File: src/rtl/fetch_stage_pkg.sv
// Shared RV32 front-end constants: opcode encodings (also used by the main decoder),
// the canonical NOP and the fetch state encoding.
package fetch_stage_pkg;

    localparam logic [6:0] OPC_LOAD   = 7'b0000011;
    localparam logic [6:0] OPC_STORE  = 7'b0100011;
    localparam logic [6:0] OPC_R_TYPE = 7'b0110011;
    localparam logic [6:0] OPC_BRANCH = 7'b1100011;
    localparam logic [6:0] OPC_I_TYPE = 7'b0010011;
    localparam logic [6:0] OPC_JAL    = 7'b1101111;
    localparam logic [6:0] OPC_LUI    = 7'b0110111;

    // addi x0, x0, 0
    localparam logic [31:0] NOP_ENC = 32'h0000_0013;

    typedef logic [1:0] fetch_state_t;
    localparam fetch_state_t S_REQ  = 2'd0;
    localparam fetch_state_t S_WAIT = 2'd1;
    localparam fetch_state_t S_HOLD = 2'd2;

endpackage

File: src/rtl/fetch_stage_if_id_reg.sv
// IF/ID pipeline register: load, stall-hold and flush-to-NOP, plus the
// opcode/funct3 pre-split handed to decode.
module fetch_stage_if_id_reg
    import fetch_stage_pkg::*;
#(
    parameter logic [31:0] NOP_INSTR = NOP_ENC
) (
    input  logic        clk,
    input  logic        reset,
    input  logic        i_load,
    input  logic        i_flush,
    input  logic        i_stall,
    input  logic [31:0] i_instr,
    input  logic [31:0] i_pc,
    output logic        o_valid,
    output logic [31:0] o_instr,
    output logic [6:0]  o_opcode,
    output logic [2:0]  o_funct3,
    output logic [31:0] o_pc,
    output logic [31:0] o_pc_plus4
);

    logic        r_valid;
    logic [31:0] r_instr;
    logic [31:0] r_pc;
    logic [31:0] r_pc_plus4;

    // Flush wins over everything; stall only matters when nothing is loaded.
    always_ff @(posedge clk) begin
        if (reset) begin
            r_valid    <= 1'b0;
            r_instr    <= NOP_INSTR;
            r_pc       <= '0;
            r_pc_plus4 <= '0;
        end else if (i_flush) begin
            r_valid <= 1'b0;
            r_instr <= NOP_INSTR;
        end else if (i_load) begin
            r_valid    <= 1'b1;
            r_instr    <= i_instr;
            r_pc       <= i_pc;
            r_pc_plus4 <= i_pc + 32'd4;
        end else if (!i_stall) begin
            r_valid <= 1'b0;
            r_instr <= NOP_INSTR;
        end
    end

    assign o_valid    = r_valid;
    assign o_instr    = r_instr;
    assign o_opcode   = r_instr[6:0];
    assign o_funct3   = r_instr[14:12];
    assign o_pc       = r_pc;
    assign o_pc_plus4 = r_pc_plus4;

endmodule

File: src/rtl/fetch_stage.sv
// RV32 instruction fetch with one outstanding imem request and the IF/ID register.
// Define FETCH_PERF_EN to add the fetch/flush/stall performance counters.
module fetch_stage
    import fetch_stage_pkg::*;
#(
    parameter logic [31:0] RESET_PC  = 32'h0000_0000,
    parameter logic [31:0] NOP_INSTR = NOP_ENC
) (
    input  logic        clk,
    input  logic        reset,
    output logic        imem_req_valid,
    input  logic        imem_req_ready,
    output logic [31:0] imem_addr,
    input  logic        imem_rsp_valid,
    input  logic [31:0] imem_rsp_data,
    input  logic        redirect_valid,
    input  logic [31:0] redirect_pc,
    input  logic        stall,
    output logic        id_valid,
    output logic [31:0] id_instr,
    output logic [6:0]  id_opcode,
    output logic [2:0]  id_funct3,
    output logic [31:0] id_pc,
    output logic [31:0] id_pc_plus4
`ifdef FETCH_PERF_EN
    ,
    output logic [31:0] perf_fetch_cnt,
    output logic [31:0] perf_flush_cnt,
    output logic [31:0] perf_stall_cnt
`endif
);

    fetch_state_t r_state;
    logic [31:0]  r_fetch_pc;
    logic [31:0]  r_req_pc;
    logic         r_discard;
    logic [31:0]  r_hold_instr;
    logic [31:0]  r_hold_pc;

    logic         w_hs;
    logic         w_load_rsp;
    logic         w_load_hold;
    logic         w_load;
    logic [31:0]  w_load_instr;
    logic [31:0]  w_load_pc;
    logic         w_unused;

    assign imem_req_valid = (r_state == S_REQ) && !reset;
    assign imem_addr      = r_fetch_pc;
    assign w_hs           = imem_req_valid && imem_req_ready;
    assign w_unused       = ^redirect_pc[1:0];

    assign w_load_rsp   = (r_state == S_WAIT) && imem_rsp_valid && !r_discard
                          && !stall && !redirect_valid;
    assign w_load_hold  = (r_state == S_HOLD) && !stall && !redirect_valid;
    assign w_load       = w_load_rsp || w_load_hold;
    assign w_load_instr = w_load_hold ? r_hold_instr : imem_rsp_data;
    assign w_load_pc    = w_load_hold ? r_hold_pc : r_req_pc;

    always_ff @(posedge clk) begin
        if (reset) begin
            r_state      <= S_REQ;
            r_fetch_pc   <= RESET_PC;
            r_req_pc     <= '0;
            r_discard    <= 1'b0;
            r_hold_instr <= NOP_INSTR;
            r_hold_pc    <= '0;
        end else if (redirect_valid) begin
            r_fetch_pc   <= {redirect_pc[31:2], 2'b00};
            r_hold_instr <= NOP_INSTR;
            r_hold_pc    <= '0;
            case (r_state)
                S_WAIT: begin
                    // A response landing with the redirect is simply dropped.
                    if (imem_rsp_valid) begin
                        r_state   <= S_REQ;
                        r_discard <= 1'b0;
                    end else begin
                        r_discard <= 1'b1;
                    end
                end
                S_HOLD: r_state <= S_REQ;
                default: begin
                    if (w_hs) begin
                        r_state   <= S_WAIT;
                        r_discard <= 1'b1;
                    end
                end
            endcase
        end else begin
            case (r_state)
                S_REQ: begin
                    if (w_hs) begin
                        r_req_pc   <= r_fetch_pc;
                        r_fetch_pc <= r_fetch_pc + 32'd4;
                        r_state    <= S_WAIT;
                    end
                end
                S_WAIT: begin
                    if (imem_rsp_valid) begin
                        if (r_discard) begin
                            r_discard <= 1'b0;
                            r_state   <= S_REQ;
                        end else if (stall) begin
                            r_hold_instr <= imem_rsp_data;
                            r_hold_pc    <= r_req_pc;
                            r_state      <= S_HOLD;
                        end else begin
                            r_state <= S_REQ;
                        end
                    end
                end
                S_HOLD: begin
                    if (!stall) r_state <= S_REQ;
                end
                default: r_state <= S_REQ;
            endcase
        end
    end

    fetch_stage_if_id_reg #(
        .NOP_INSTR(NOP_INSTR)
    ) u_if_id (
        .clk       (clk),
        .reset     (reset),
        .i_load    (w_load),
        .i_flush   (redirect_valid),
        .i_stall   (stall),
        .i_instr   (w_load_instr),
        .i_pc      (w_load_pc),
        .o_valid   (id_valid),
        .o_instr   (id_instr),
        .o_opcode  (id_opcode),
        .o_funct3  (id_funct3),
        .o_pc      (id_pc),
        .o_pc_plus4(id_pc_plus4)
    );

`ifdef FETCH_PERF_EN
    logic [31:0] r_perf_fetch;
    logic [31:0] r_perf_flush;
    logic [31:0] r_perf_stall;

    always_ff @(posedge clk) begin
        if (reset) begin
            r_perf_fetch <= '0;
            r_perf_flush <= '0;
            r_perf_stall <= '0;
        end else begin
            if (w_load)             r_perf_fetch <= r_perf_fetch + 32'd1;
            if (redirect_valid)     r_perf_flush <= r_perf_flush + 32'd1;
            if (stall && id_valid)  r_perf_stall <= r_perf_stall + 32'd1;
        end
    end

    assign perf_fetch_cnt = r_perf_fetch;
    assign perf_flush_cnt = r_perf_flush;
    assign perf_stall_cnt = r_perf_stall;
`endif

endmodule

File: config.mk
export PLATFORM = asap7
export DESIGN_NAME = fetch_stage
export DESIGN_NICKNAME = d
export VERILOG_FILES = /design/src/rtl/fetch_stage_pkg.sv /design/src/rtl/fetch_stage_if_id_reg.sv /design/src/rtl/fetch_stage.sv
export SDC_FILE = /design/constraint.sdc
export NUM_CORES = 1
export LEC_CHECK = 0
export BUFFER_PORTS_ARGS = -buffer_cell BUFx2_ASAP7_75t_R
export CORE_MARGIN = 1
export CORE_UTILIZATION = 30
export CORNER = WC
export DETAILED_ROUTE_END_ITERATION = 6
export HOLD_SLACK_MARGIN = 3.0
export PLACE_DENSITY_LB_ADDON = 0.2
export SYNTH_ARGS = -nofsm -noshare
export SYNTH_HDL_FRONTEND = slang
export SYNTH_SLANG_ARGS = --single-unit
export TNS_END_PERCENT = 50
File: constraint.sdc
# times in ps, capacitances in fF
create_clock -name clk -period 560 [get_ports clk]
set_clock_uncertainty 10 [all_clocks]
set_input_delay 28 -clock clk [delete_from_list [all_inputs] [get_ports clk]]
set_output_delay 28 -clock clk [all_outputs]
set_load 2 [all_outputs]
==> results of run 1 <==
cell families (layout without fill, tap and decap cells):
group,count (synthesis),count (layout),synth area share
compound gates,316,316,0.210
other cells,1,6,0.000256
buf+inv,402,675,0.145
xor+xnor,41,41,0.0393
flops,218,218,0.372
simple gates,438,438,0.234
final cells by class:
class	instances	area, µm²	share of cell area
clock inverter	4	0.569	0.00282
tap	176	5.13	0.0255
sequential	218	63.6	0.316
inverter	163	7.20	0.0358
multi-input combinational	795	82.6	0.410
timing repair buffer	484	36.2	0.180
clock buffer	24	5.96	0.0296
tie	6	0.262	0.00130
Yosys cell counts, types with 9 or more instances:
library cell | n | area share
AND2x2 | 76 | 0.039
OAI21x1 | 12 | 0.0082
AOI21x1 | 18 | 0.012
XNOR2x1 | 9 | 0.0092
OR2x2 | 52 | 0.027
AO32x1 | 37 | 0.025
XNOR2x2 | 23 | 0.022
XOR2x2 | 9 | 0.0084
INVx1 | 162 | 0.041
OR5x1 | 16 | 0.011
OA211x2 | 129 | 0.088
DFFHQNx1 | 218 | 0.37
BUFx2 | 232 | 0.099
AO21x1 | 52 | 0.027
AND4x1 | 11 | 0.0066
NOR2x1 | 23 | 0.012
OR3x1 | 48 | 0.025
NAND2x1 | 157 | 0.080
OA21x2 | 45 | 0.027
AND3x1 | 15 | 0.0077
OR4x1 | 34 | 0.020
layer usage:
| layer | global-route usage | part of all wire |
|---|---|---|
| M6 | 0 | 0 |
| M5 | 0.0168 | 0.030 |
| M4 | 0.0178 | 0.070 |
| M2 | 0.197 | 0.46 |
| M7 | 0 | 0 |
| M3 | 0.136 | 0.44 |
state kept, by name, summed over array words and instances, names as in the netlist:
name / cells
u_if_id.o_pc: 30
r_discard: 1
imem_addr: 30
u_if_id.o_pc_plus4: 30
u_if_id.o_instr: 32
u_if_id.o_valid: 1
r_state: 2
r_hold_instr: 32
r_hold_pc: 30
r_req_pc: 30
cell usage in the layout, fill, tap and decap left out, types with 37 or more instances in the layout:
cell / instances
BUFx2: 462
AND2x2: 76
DFFHQNx1: 218
AO32x1: 37
INVx1: 160
NAND2x1: 157
OA21x2: 45
OR3x1: 48
OA211x2: 129
OR2x2: 52
AO21x1: 52
critical path, stage by stage, from the launching register on:
cell,delay (ps)
DFFHQNx1,91
INVx1,43
BUFx2,50
AO31x2,37
AO22x1,42
OR4x2,101
OR4x1,68
OA211x2,64
NOR2x2,15
power groups by stage:
stage	clock, mW	combinational, mW	sequential (mW)
final	0.313	0.109	0.385
after global routing	0.332	0.115	0.385
after CTS	0.319	0.109	0.385
after detailed placement	0	0.0944	0.397
after global placement	0	0.0943	0.397
after floorplan	0	0.0728	0.397
worst max path at each step:
stage | to | cells after the start | startpoint | slack, ps
CTS | u_if_id.o_pc_plus4[23] | 8 | r_state[1] | 3
detailed placement | u_if_id.o_pc_plus4[23] | 8 | r_state[1] | 10
global placement | u_if_id.o_pc_plus4[23] | 8 | stall | 11
global route | imem_addr[29] | 8 | r_state[1] | -0.4
floorplan | imem_addr[26] | 8 | imem_addr[2] | -15
finish | u_if_id.o_pc_plus4[21] | 8 | r_state[1] | 12
through the flow:
step / util / cells / power (mW) / instance area [µm²]
after floorplan: - / 1421 / 0.470 / 171
after global placement: 0.321 / 1663 / 0.491 / 182
after detailed placement: 0.321 / 1663 / 0.491 / 182
after CTS: 0.355 / 1866 / 0.814 / 201
after global routing: 0.356 / 1870 / 0.832 / 201
final: 0.356 / 1870 / 0.807 / 201
what timing repair did:
item	in CTS	in global routing
resized for setup	0	4
hold buffers	175	4
endpoints found under the setup margin	0	13
hold endpoints to repair	97	4
==> parameters.txt, run 1 <==
Parameter                              Value

Synthesis
  Syn Inst Count ... 1416
  Average cell area after synthesis ... 0.121 µm²
  Number of warnings printed during yosys synthesis ... 1
  Main flop type after synthesis ... DFFHQNx1
  Synth cell types ... 40
  Fraction of registers with async set or reset after synthesis ... 0
  Part of the Yosys area used for sequential elements ... 0.372
  Netlist area before placement ... ~170 µm²
  Number of synthesized register bits ... 218

Worst setup path
  R2R Path Start ... r_state[1]
  FF-to-FF End ... u_if_id.o_pc_plus4[21]
  Critical path start-end classification ... reg2reg
  Reg-to-reg slack, setup ... 12 ps
  Critical Path Start Type ... flop
  Reg2reg path depth ... 8
  WP data arrival ... 634 ps
  Type of destination of the critical path ... flop
  CP Data Required Time ... 646 ps
  Crit Path Max Fanout ... 11

Power and ir drop
  Power density over the cells ... approximately 4000 mW/mm²
  Switching power total ... 0.198 mW
  Combinational fraction of design power ... 0.135
  Fraction of power spent switching nets ... 0.246
  P_int ... 0.606 mW
  Leakage power ... around 2800 nW
  Peak supply drop ... 0.00188 V
  Clock network fraction of total power ... 0.388
  Flop pwr share ... 0.477

Route
  M3 Routed Length ... 1870 µm
  DRC violation count after routing ... 0
  WL M2 ... 1990 µm
  Length of routed M4 wiring ... between 300 and 400 µm
  Average wire per standard cell ... 2.30 µm
  Final routed wirelength across all metal layers ... 4300 µm
  Detailed-router iteration count before antenna repair ... 4
  Number of DRC violations after detailed-routing iteration 0 ... between 200 and 250
  Detail Route Antenna Nets ... 0
  Vias post-DR ... roughly 13000
  Via-to-Cell Ratio ... 6.85

Clock tree
  Clock slew seen by the registers of the worst setup and hold paths ... 22 ps
  Setup repair bufs after CTS ... 0
  Cts bufs inserted ... 16
  Clk buf depth ... 3
  # H-tree levels ... 1
  Clk Tree Root Cell ... BUFx8
  CTS tree ... done
  Clock latency on the worst-skew pair ... 123 ps
  CTS sink cnt ... between 200 and 250

STA
  Max frequency ... 1.83 GHz
  Unrepaired setup endpoints after global routing ... yes
  Worst Hold Slack ... 8.36 ps
  Least setup slack across all paths after layout ... ~12 ps
  Time the final worst path needs with I/O delays and setup ... approximately 550 ps
  Aggregate negative setup slack ... 0 ps
  Slew Limit Headroom ... 0.340
  Worst slew pin tran ... roughly 210 ps
  Share of the clock period used by the worst path ... 0.978
  Number of endpoints with negative hold slack in the final report ... 0
  Final number of max-transition violations ... 0
  Final count of negative-setup-slack endpoints ... 0

Placed design
  Detailed Place HPWL ... around 3100 µm
  Port buffer count ... approximately 200
  Worst setup timing slack at the placement stage ... 9.86 ps
  Final estimated routing congestion in global placement ... 0.548

Global route
  Total routing resource utilization after global routing ... 0.0751
  Vias in the first global route ... 11720
  Global-route congestion overflow total ... 0
  Wire length of the first global-routing pass ... 6470 µm
  Maximum number of pins on one net before global-route repair ... 99

Finish
  Fillers ... 2783
  Share of cells above drive strength 1 ... 0.508
  Area growth from synthesis to final layout ... 17.9%
  Inserted Diodes ... 0
  Fin nets ... 1754

Hold path
  Startpoint of the most critical hold path ... imem_rsp_data[0]
  Classification of the worst-slack hold path ... in2reg
  Worst-case hold path end point ... r_hold_instr[0]
  Number of cells traversed by the worst hold path ... 6

Floorplanning
  Area enclosed by the die boundary ... 669 µm²
  Io pins ... 210
  Core footprint ... 566 µm²
  Starting utilization of the core area ... 0.302
  Width of the chip ... 25.9 µm
  Floorplan row count ... 88
  Die Ht ... 25.9 µm

Outcome
  Status ... finished, final reports clean

Job
  Total of max-cap violations ... 0
Power figures use the tool's default switching activity.
==> inputs of run 2 (changes only) <==
--- a/config.mk
+++ b/config.mk
@@ -11,7 +11,7 @@
 export CORNER = WC
 export DETAILED_ROUTE_END_ITERATION = 6
 export HOLD_SLACK_MARGIN = 3.0
-export PLACE_DENSITY_LB_ADDON = 0.2
+export PLACE_DENSITY = 0.59
 export SYNTH_ARGS = -nofsm -noshare
 export SYNTH_HDL_FRONTEND = slang
 export SYNTH_SLANG_ARGS = --single-unit
==> parameters.txt, run 2 (synthesis gave the netlist of run 1 again) <==
Parameter                              Value

STA
  Worst slew pin tran ... 280 ps
  Share of the clock period used by the worst path ... 0.980
  Max frequency ... approximately 1.8 GHz
  Unrepaired setup endpoints after global routing ... no
  Time the final worst path needs with I/O delays and setup ... 549 ps
  Aggregate negative setup slack ... 0 ps
  Slew Limit Headroom ... 0.124
  Final number of max-transition violations ... 0
  Least setup slack across all paths after layout ... 11.3 ps
  Final count of negative-setup-slack endpoints ... 0
  Number of endpoints with negative hold slack in the final report ... 0

Clock tree
  # H-tree levels ... 1
  Clk buf depth ... 3
  CTS tree ... done
  Clock latency on the worst-skew pair ... 121 ps
  Clock slew seen by the registers of the worst setup and hold paths ... roughly 22 ps
  Clk Tree Root Cell ... BUFx8
  CTS sink cnt ... approximately 220
  Cts bufs inserted ... 15
  Setup repair bufs after CTS ... 0

Job
  Total of max-cap violations ... 0

Finish
  Share of cells above drive strength 1 ... 0.502
  Inserted Diodes ... 0
  Area growth from synthesis to final layout ... 17.5%
  Fin nets ... 1742
  Most common library cell in the layout ignoring fill and taps ... BUFx2
  Fillers ... 2693
  Commonest cells after routing, fill and taps aside ... BUFx2 (450), DFFHQNx1 (218), INVx1 (160), NAND2x1 (157), OA211x2 (129)

Worst setup path
  Reg-to-reg slack, setup ... 11 ps
  Cell repeated most along the worst path ... OR4x1
  Critical path start-end classification ... reg2reg
  Critical Path Start Type ... flop
  Crit path max-delay family ... simple AND/OR/NAND/NOR gates
  Reg2reg path depth ... 7
  FF-to-FF End ... imem_addr[29]
  Crit Path Max Fanout ... 7
  CP Data Required Time ... 647 ps
  Largest incremental delay on the critical path ... 94 ps
  Cells traversed along the worst timing path ... OR4x1 > OR4x1 > OR4x1 > OR5x1 > XNOR2x2 > AO22x1 > BUFx2
  Master of the slowest instance on the critical path ... OR4x1
  Sum of buffers and inverters on the critical path ... 1
  WP data arrival ... 635 ps
  Type of destination of the critical path ... flop
  R2R Path Start ... imem_addr[14]

Floorplanning
  Floorplan row count ... slightly below 90
  Io pins ... 210
  Core footprint ... 566 µm²
  Width of the chip ... 25.9 µm
  Area enclosed by the die boundary ... 669 µm²
  Starting utilization of the core area ... 0.302
  Die Ht ... ~26 µm

Route
  Average wire per standard cell ... 2.27 µm
  Detail Route Antenna Nets ... 0
  Length of routed M4 wiring ... roughly 300 µm
  WL M2 ... 1890 µm
  Vias post-DR ... 12805
  Final routed wirelength across all metal layers ... 4210 µm
  Via-to-Cell Ratio ... 6.91
  M3 Routed Length ... approximately 1900 µm
  DRC violation count after routing ... 0
  Detailed-router iteration count before antenna repair ... 4
  Number of DRC violations after detailed-routing iteration 0 ... 269

Global route
  Global Route M3 Usage ... 0.138
  GRT M2 Usage ... 0.186
  Vias in the first global route ... about 12000
  M4 global-route usage ... 0.0185
  Layer carrying the most global-route usage ... M2
  Global-route congestion overflow total ... 0
  Total routing resource utilization after global routing ... 0.0731
  Wire length of the first global-routing pass ... 6340 µm
  Maximum number of pins on one net before global-route repair ... between 90 and 100

Power and ir drop
  Leakage power ... 2830 nW
  Peak supply drop ... 0.00253 V
  Power density over the cells ... 4020 mW/mm²
  Design Power ... 0.807 mW

Placed design
  Worst setup timing slack at the placement stage ... approximately 7.9 ps
  Final estimated routing congestion in global placement ... 0.546
  Detailed Place HPWL ... 3060 µm
  Port buffer count ... 201

Hold path
  Worst-case hold path end point ... imem_addr[23]
  Classification of the worst-slack hold path ... in2reg
  Startpoint of the most critical hold path ... redirect_pc[23]
  Number of cells traversed by the worst hold path ... 6

Outcome
  Status ... finished, final reports clean
[run 2: changes by cell type in the layout (fill, tap and decap cells not counted), sizes merged]
cell,before,now
BUF,508,493
INV,166,165
[run 2: worst max path at each step]
stage,slack [ps],cells after the start,from,end
after floorplan,-15,8,imem_addr[2],imem_addr[26]
after CTS,5,7,r_state[1],u_if_id.o_pc_plus4[23]
after global routing,0.7,7,imem_addr[13],imem_addr[29]
after global placement,13,8,redirect_valid,u_if_id.o_pc_plus4[23]
after detailed placement,8,8,redirect_valid,u_if_id.o_pc_plus4[23]
final,11,7,imem_addr[14],imem_addr[29]
[run 2: per-stage QoR]
stage | hold slack (ps) | area (µm²) | instances | utilization
6_report | 6.56 | 201 | 1854 | 0.355
5_1_grt | 3.98 | 201 | 1854 | 0.355
4_1_cts | 3.33 | 200 | 1849 | 0.354
3_5_place_dp | 58.9 | 181 | 1654 | 0.320
3_3_place_gp | 59.6 | 181 | 1654 | 0.320
2_1_floorplan | 31.4 | 171 | 1421 | -
[run 2: final cells by class]
type	instances	area, µm²	area share
repair buffers	473	35.5	0.177
inverters	163	7.20	0.0359
clock buffers	20	5.86	0.0292
multi-input cells	795	82.5	0.411
clock inverters	3	0.598	0.00298
tie cells	6	0.262	0.00131
flip-flops and latches	218	63.6	0.317
well taps	176	5.13	0.0256
[run 2: power breakdown]
| group | switching, mW | internal (mW) |
|---|---|---|
| combinational | 0.0520 | 0.0544 |
| sequential | 0.00695 | 0.377 |
| clock | 0.136 | 0.178 |
| total | 0.195 | 0.610 |
[run 2: worst reg2reg max path, stage by stage, from the launching register on]
cell and delay, ps:
DFFHQNx1 82, OR4x1 67, OR4x1 84, OR4x1 95
OR5x1 81, XNOR2x2 46, AO22x1 30, BUFx2 29
[run 2: what timing repair did]
action	4_1_cts	5_1_grt
hold buffers	172	4
setup endpoints to repair	0	43
gates resized for setup	0	10
endpoints found under the hold margin	97	4
[run 2: routing by layer]
layer | part of all wire | up-vias
M1 | - | 5100
M2 | 0.45 | 6979
M3 | 0.45 | 591
M4 | 0.073 | 135
M5 | 0.029 | 0
M6 | 0 | 0
M7 | 0 | -
==> inputs of run 3 (changes only) <==
--- a/config.mk
+++ b/config.mk
@@ -6,6 +6,7 @@
 export NUM_CORES = 1
 export LEC_CHECK = 0
 export BUFFER_PORTS_ARGS = -buffer_cell BUFx2_ASAP7_75t_R
+export CORE_ASPECT_RATIO = 0.7
 export CORE_MARGIN = 1
 export CORE_UTILIZATION = 30
 export CORNER = WC
==> parameters.txt, run 3 (synthesis gave the netlist of run 1 again) <==
Parameter                              Value

Outcome
  Status ... finished, final reports clean

Placed design
  Worst setup timing slack at the placement stage ... 14.2 ps
  Placed cell areas ... 182 µm²
  Final estimated routing congestion in global placement ... around 0.57
  Port buffer count ... 201
  Detailed Place HPWL ... between 3000 and 4000 µm

Worst setup path
  Type of destination of the critical path ... flop
  WP data arrival ... about 630 ps
  Crit Path Max Fanout ... 8
  Crit path max-delay family ... simple AND/OR/NAND/NOR gates
  Largest incremental delay on the critical path ... 97 ps
  Master of the slowest instance on the critical path ... DFFHQNx1
  CP Data Required Time ... 644 ps
  Critical path start-end classification ... reg2reg
  Sum of buffers and inverters on the critical path ... 2
  Cells traversed along the worst timing path ... BUFx6f > OR4x1 > AO221x1 > OR4x1 > BUFx6f > OR4x1 > XNOR2x1 > OAI22x1
  Reg-to-reg slack, setup ... 9 ps
  Critical Path Start Type ... flop
  Cell repeated most along the worst path ... OR4x1

Route
  M3 Routed Length ... 1760 µm
  Vias post-DR ... about 13000
  Length of routed M4 wiring ... 404 µm
  Number of DRC violations after detailed-routing iteration 0 ... 285
  WL M2 ... 2030 µm
  Detail Route Antenna Nets ... 0
  DRC violation count after routing ... 0
  Detailed-router iteration count before antenna repair ... 4
  Via-to-Cell Ratio ... between 7 and 8
  Final routed wirelength across all metal layers ... 4310 µm
  Average wire per standard cell ... 2.29 µm

STA
  Final number of max-transition violations ... 0
  Max frequency ... 1.82 GHz
  Time the final worst path needs with I/O delays and setup ... 551 ps
  Final count of negative-setup-slack endpoints ... 0
  Aggregate negative setup slack ... 0 ps
  Unrepaired setup endpoints after global routing ... yes
  Share of the clock period used by the worst path ... 0.983
  Least setup slack across all paths after layout ... 9.34 ps
  Slew Limit Headroom ... 0.202
  Number of endpoints with negative hold slack in the final report ... 0
  Worst slew pin tran ... 255 ps

Finish
  Fin nets ... approximately 1800
  Post-layout instance area ... 202 µm²
  Most common library cell in the layout ignoring fill and taps ... BUFx2
  Inserted Diodes ... 0
  Fillers ... between 2000 and 3000
  Area growth from synthesis to final layout ... 18.1%
  Commonest cells after routing, fill and taps aside ... BUFx2 (470), DFFHQNx1 (218), INVx1 (159), NAND2x1 (157), OA211x2 (129)
  Final Core Density ... 0.360
  Share of cells above drive strength 1 ... 0.509

Clock tree
  Clock latency on the worst-skew pair ... 121 ps
  CTS sink cnt ... 218
  Clock slew seen by the registers of the worst setup and hold paths ... 25 ps
  # H-tree levels ... 1
  Cts bufs inserted ... 15
  CTS tree ... done
  Clk Tree Root Cell ... BUFx8
  Clk buf depth ... 3

Global route
  Wire length of the first global-routing pass ... between 6000 and 7000 µm
  Global-route congestion overflow total ... 0
  Maximum number of pins on one net before global-route repair ... 99
  Vias in the first global route ... 11743
  Total routing resource utilization after global routing ... 0.0749

Job
  Total of max-cap violations ... 0

Floorplanning
  Area enclosed by the die boundary ... between 600 and 700 µm²
  Width of the chip ... between 30 and 40 µm
  Io pins ... 210
  Floorplan row count ... 73
  Core footprint ... 561 µm²
  Die Ht ... 22.0 µm
  Starting utilization of the core area ... 0.305

Power and ir drop
  Peak supply drop ... 0.00164 V
  Power density over the cells ... 3960 mW/mm²
  Leakage power ... 2860 nW

Hold path
  Classification of the worst-slack hold path ... in2reg
==> run 3: changes by cell type in the layout (fill, tap and decap cells not counted), sizes merged <==
cell     change
BUF         +20
INV          +3
CKINVDC      -1
==> run 3: path summary, 6_finish.rpt <==
kind,start,end,cells past startpoint
max,r_state[1],u_if_id.o_pc_plus4[28],8
min,reset,imem_addr[6],3
max reg2reg,r_state[1],u_if_id.o_pc_plus4[28],8
min reg2reg,u_if_id.o_pc_plus4[30],u_if_id.o_pc_plus4[30],1
==> run 3: power by group <==
part           internal, mW  leakage, nW  total [mW]  switching [mW]
Sequential            0.377          567       0.385         0.00673
Clock                 0.165          127       0.303           0.138
Combinational        0.0547         2160       0.110          0.0533
Total                 0.598         2860       0.798           0.198
==> run 3: metal layers <==
layer  track usage  vias to the layer above  part of all wire
M1               -                     5141                 -
M2           0.205                     7249              0.47
M3           0.128                      761              0.41
M4          0.0228                      152             0.094
M5          0.0116                        0             0.029
M6               0                        0                 0
M7               0                        -                 0
==> run 3: final cells by class <==
| class | count | area (µm²) | share of cell area |
|---|---|---|---|
| Tie cell | 6 | 0.262 | 0.00130 |
| Timing Repair Buffer | 492 | 36.9 | 0.183 |
| Clock inverter | 5 | 0.510 | 0.00253 |
| Sequential cell | 218 | 63.6 | 0.315 |
| Inverter | 163 | 7.22 | 0.0358 |
| Multi-Input combinational cell | 795 | 82.5 | 0.409 |
| Tap cell | 183 | 5.34 | 0.0264 |
| Clock buffer | 21 | 5.53 | 0.0274 |
==> run 3: stage by stage <==
stage                     total power, mW  instances  hold slack, ps
after global placement              0.492       1673            58.0
after floorplan                     0.470       1421            31.4
final                               0.798       1883            5.46
after detailed placement            0.492       1673            58.7
after global routing                0.820       1883            3.53
after CTS                           0.803       1870            3.04
==> run 3: repair_timing <==
action                     CTS  global route
setup buffers                0            12
setup endpoints to repair    0            45
hold buffers               171             1
hold endpoints to repair    97             1
resized for setup            0             5
==> run 3: worst reg2reg max path, stage delays in order (launching register included) <==
cell and delay [ps]:
DFFHQNx1 97, BUFx6f 42, OR4x1 67, AO221x1 52, OR4x1 84, BUFx6f 44, OR4x1 67, XNOR2x1 38
OAI22x1 22
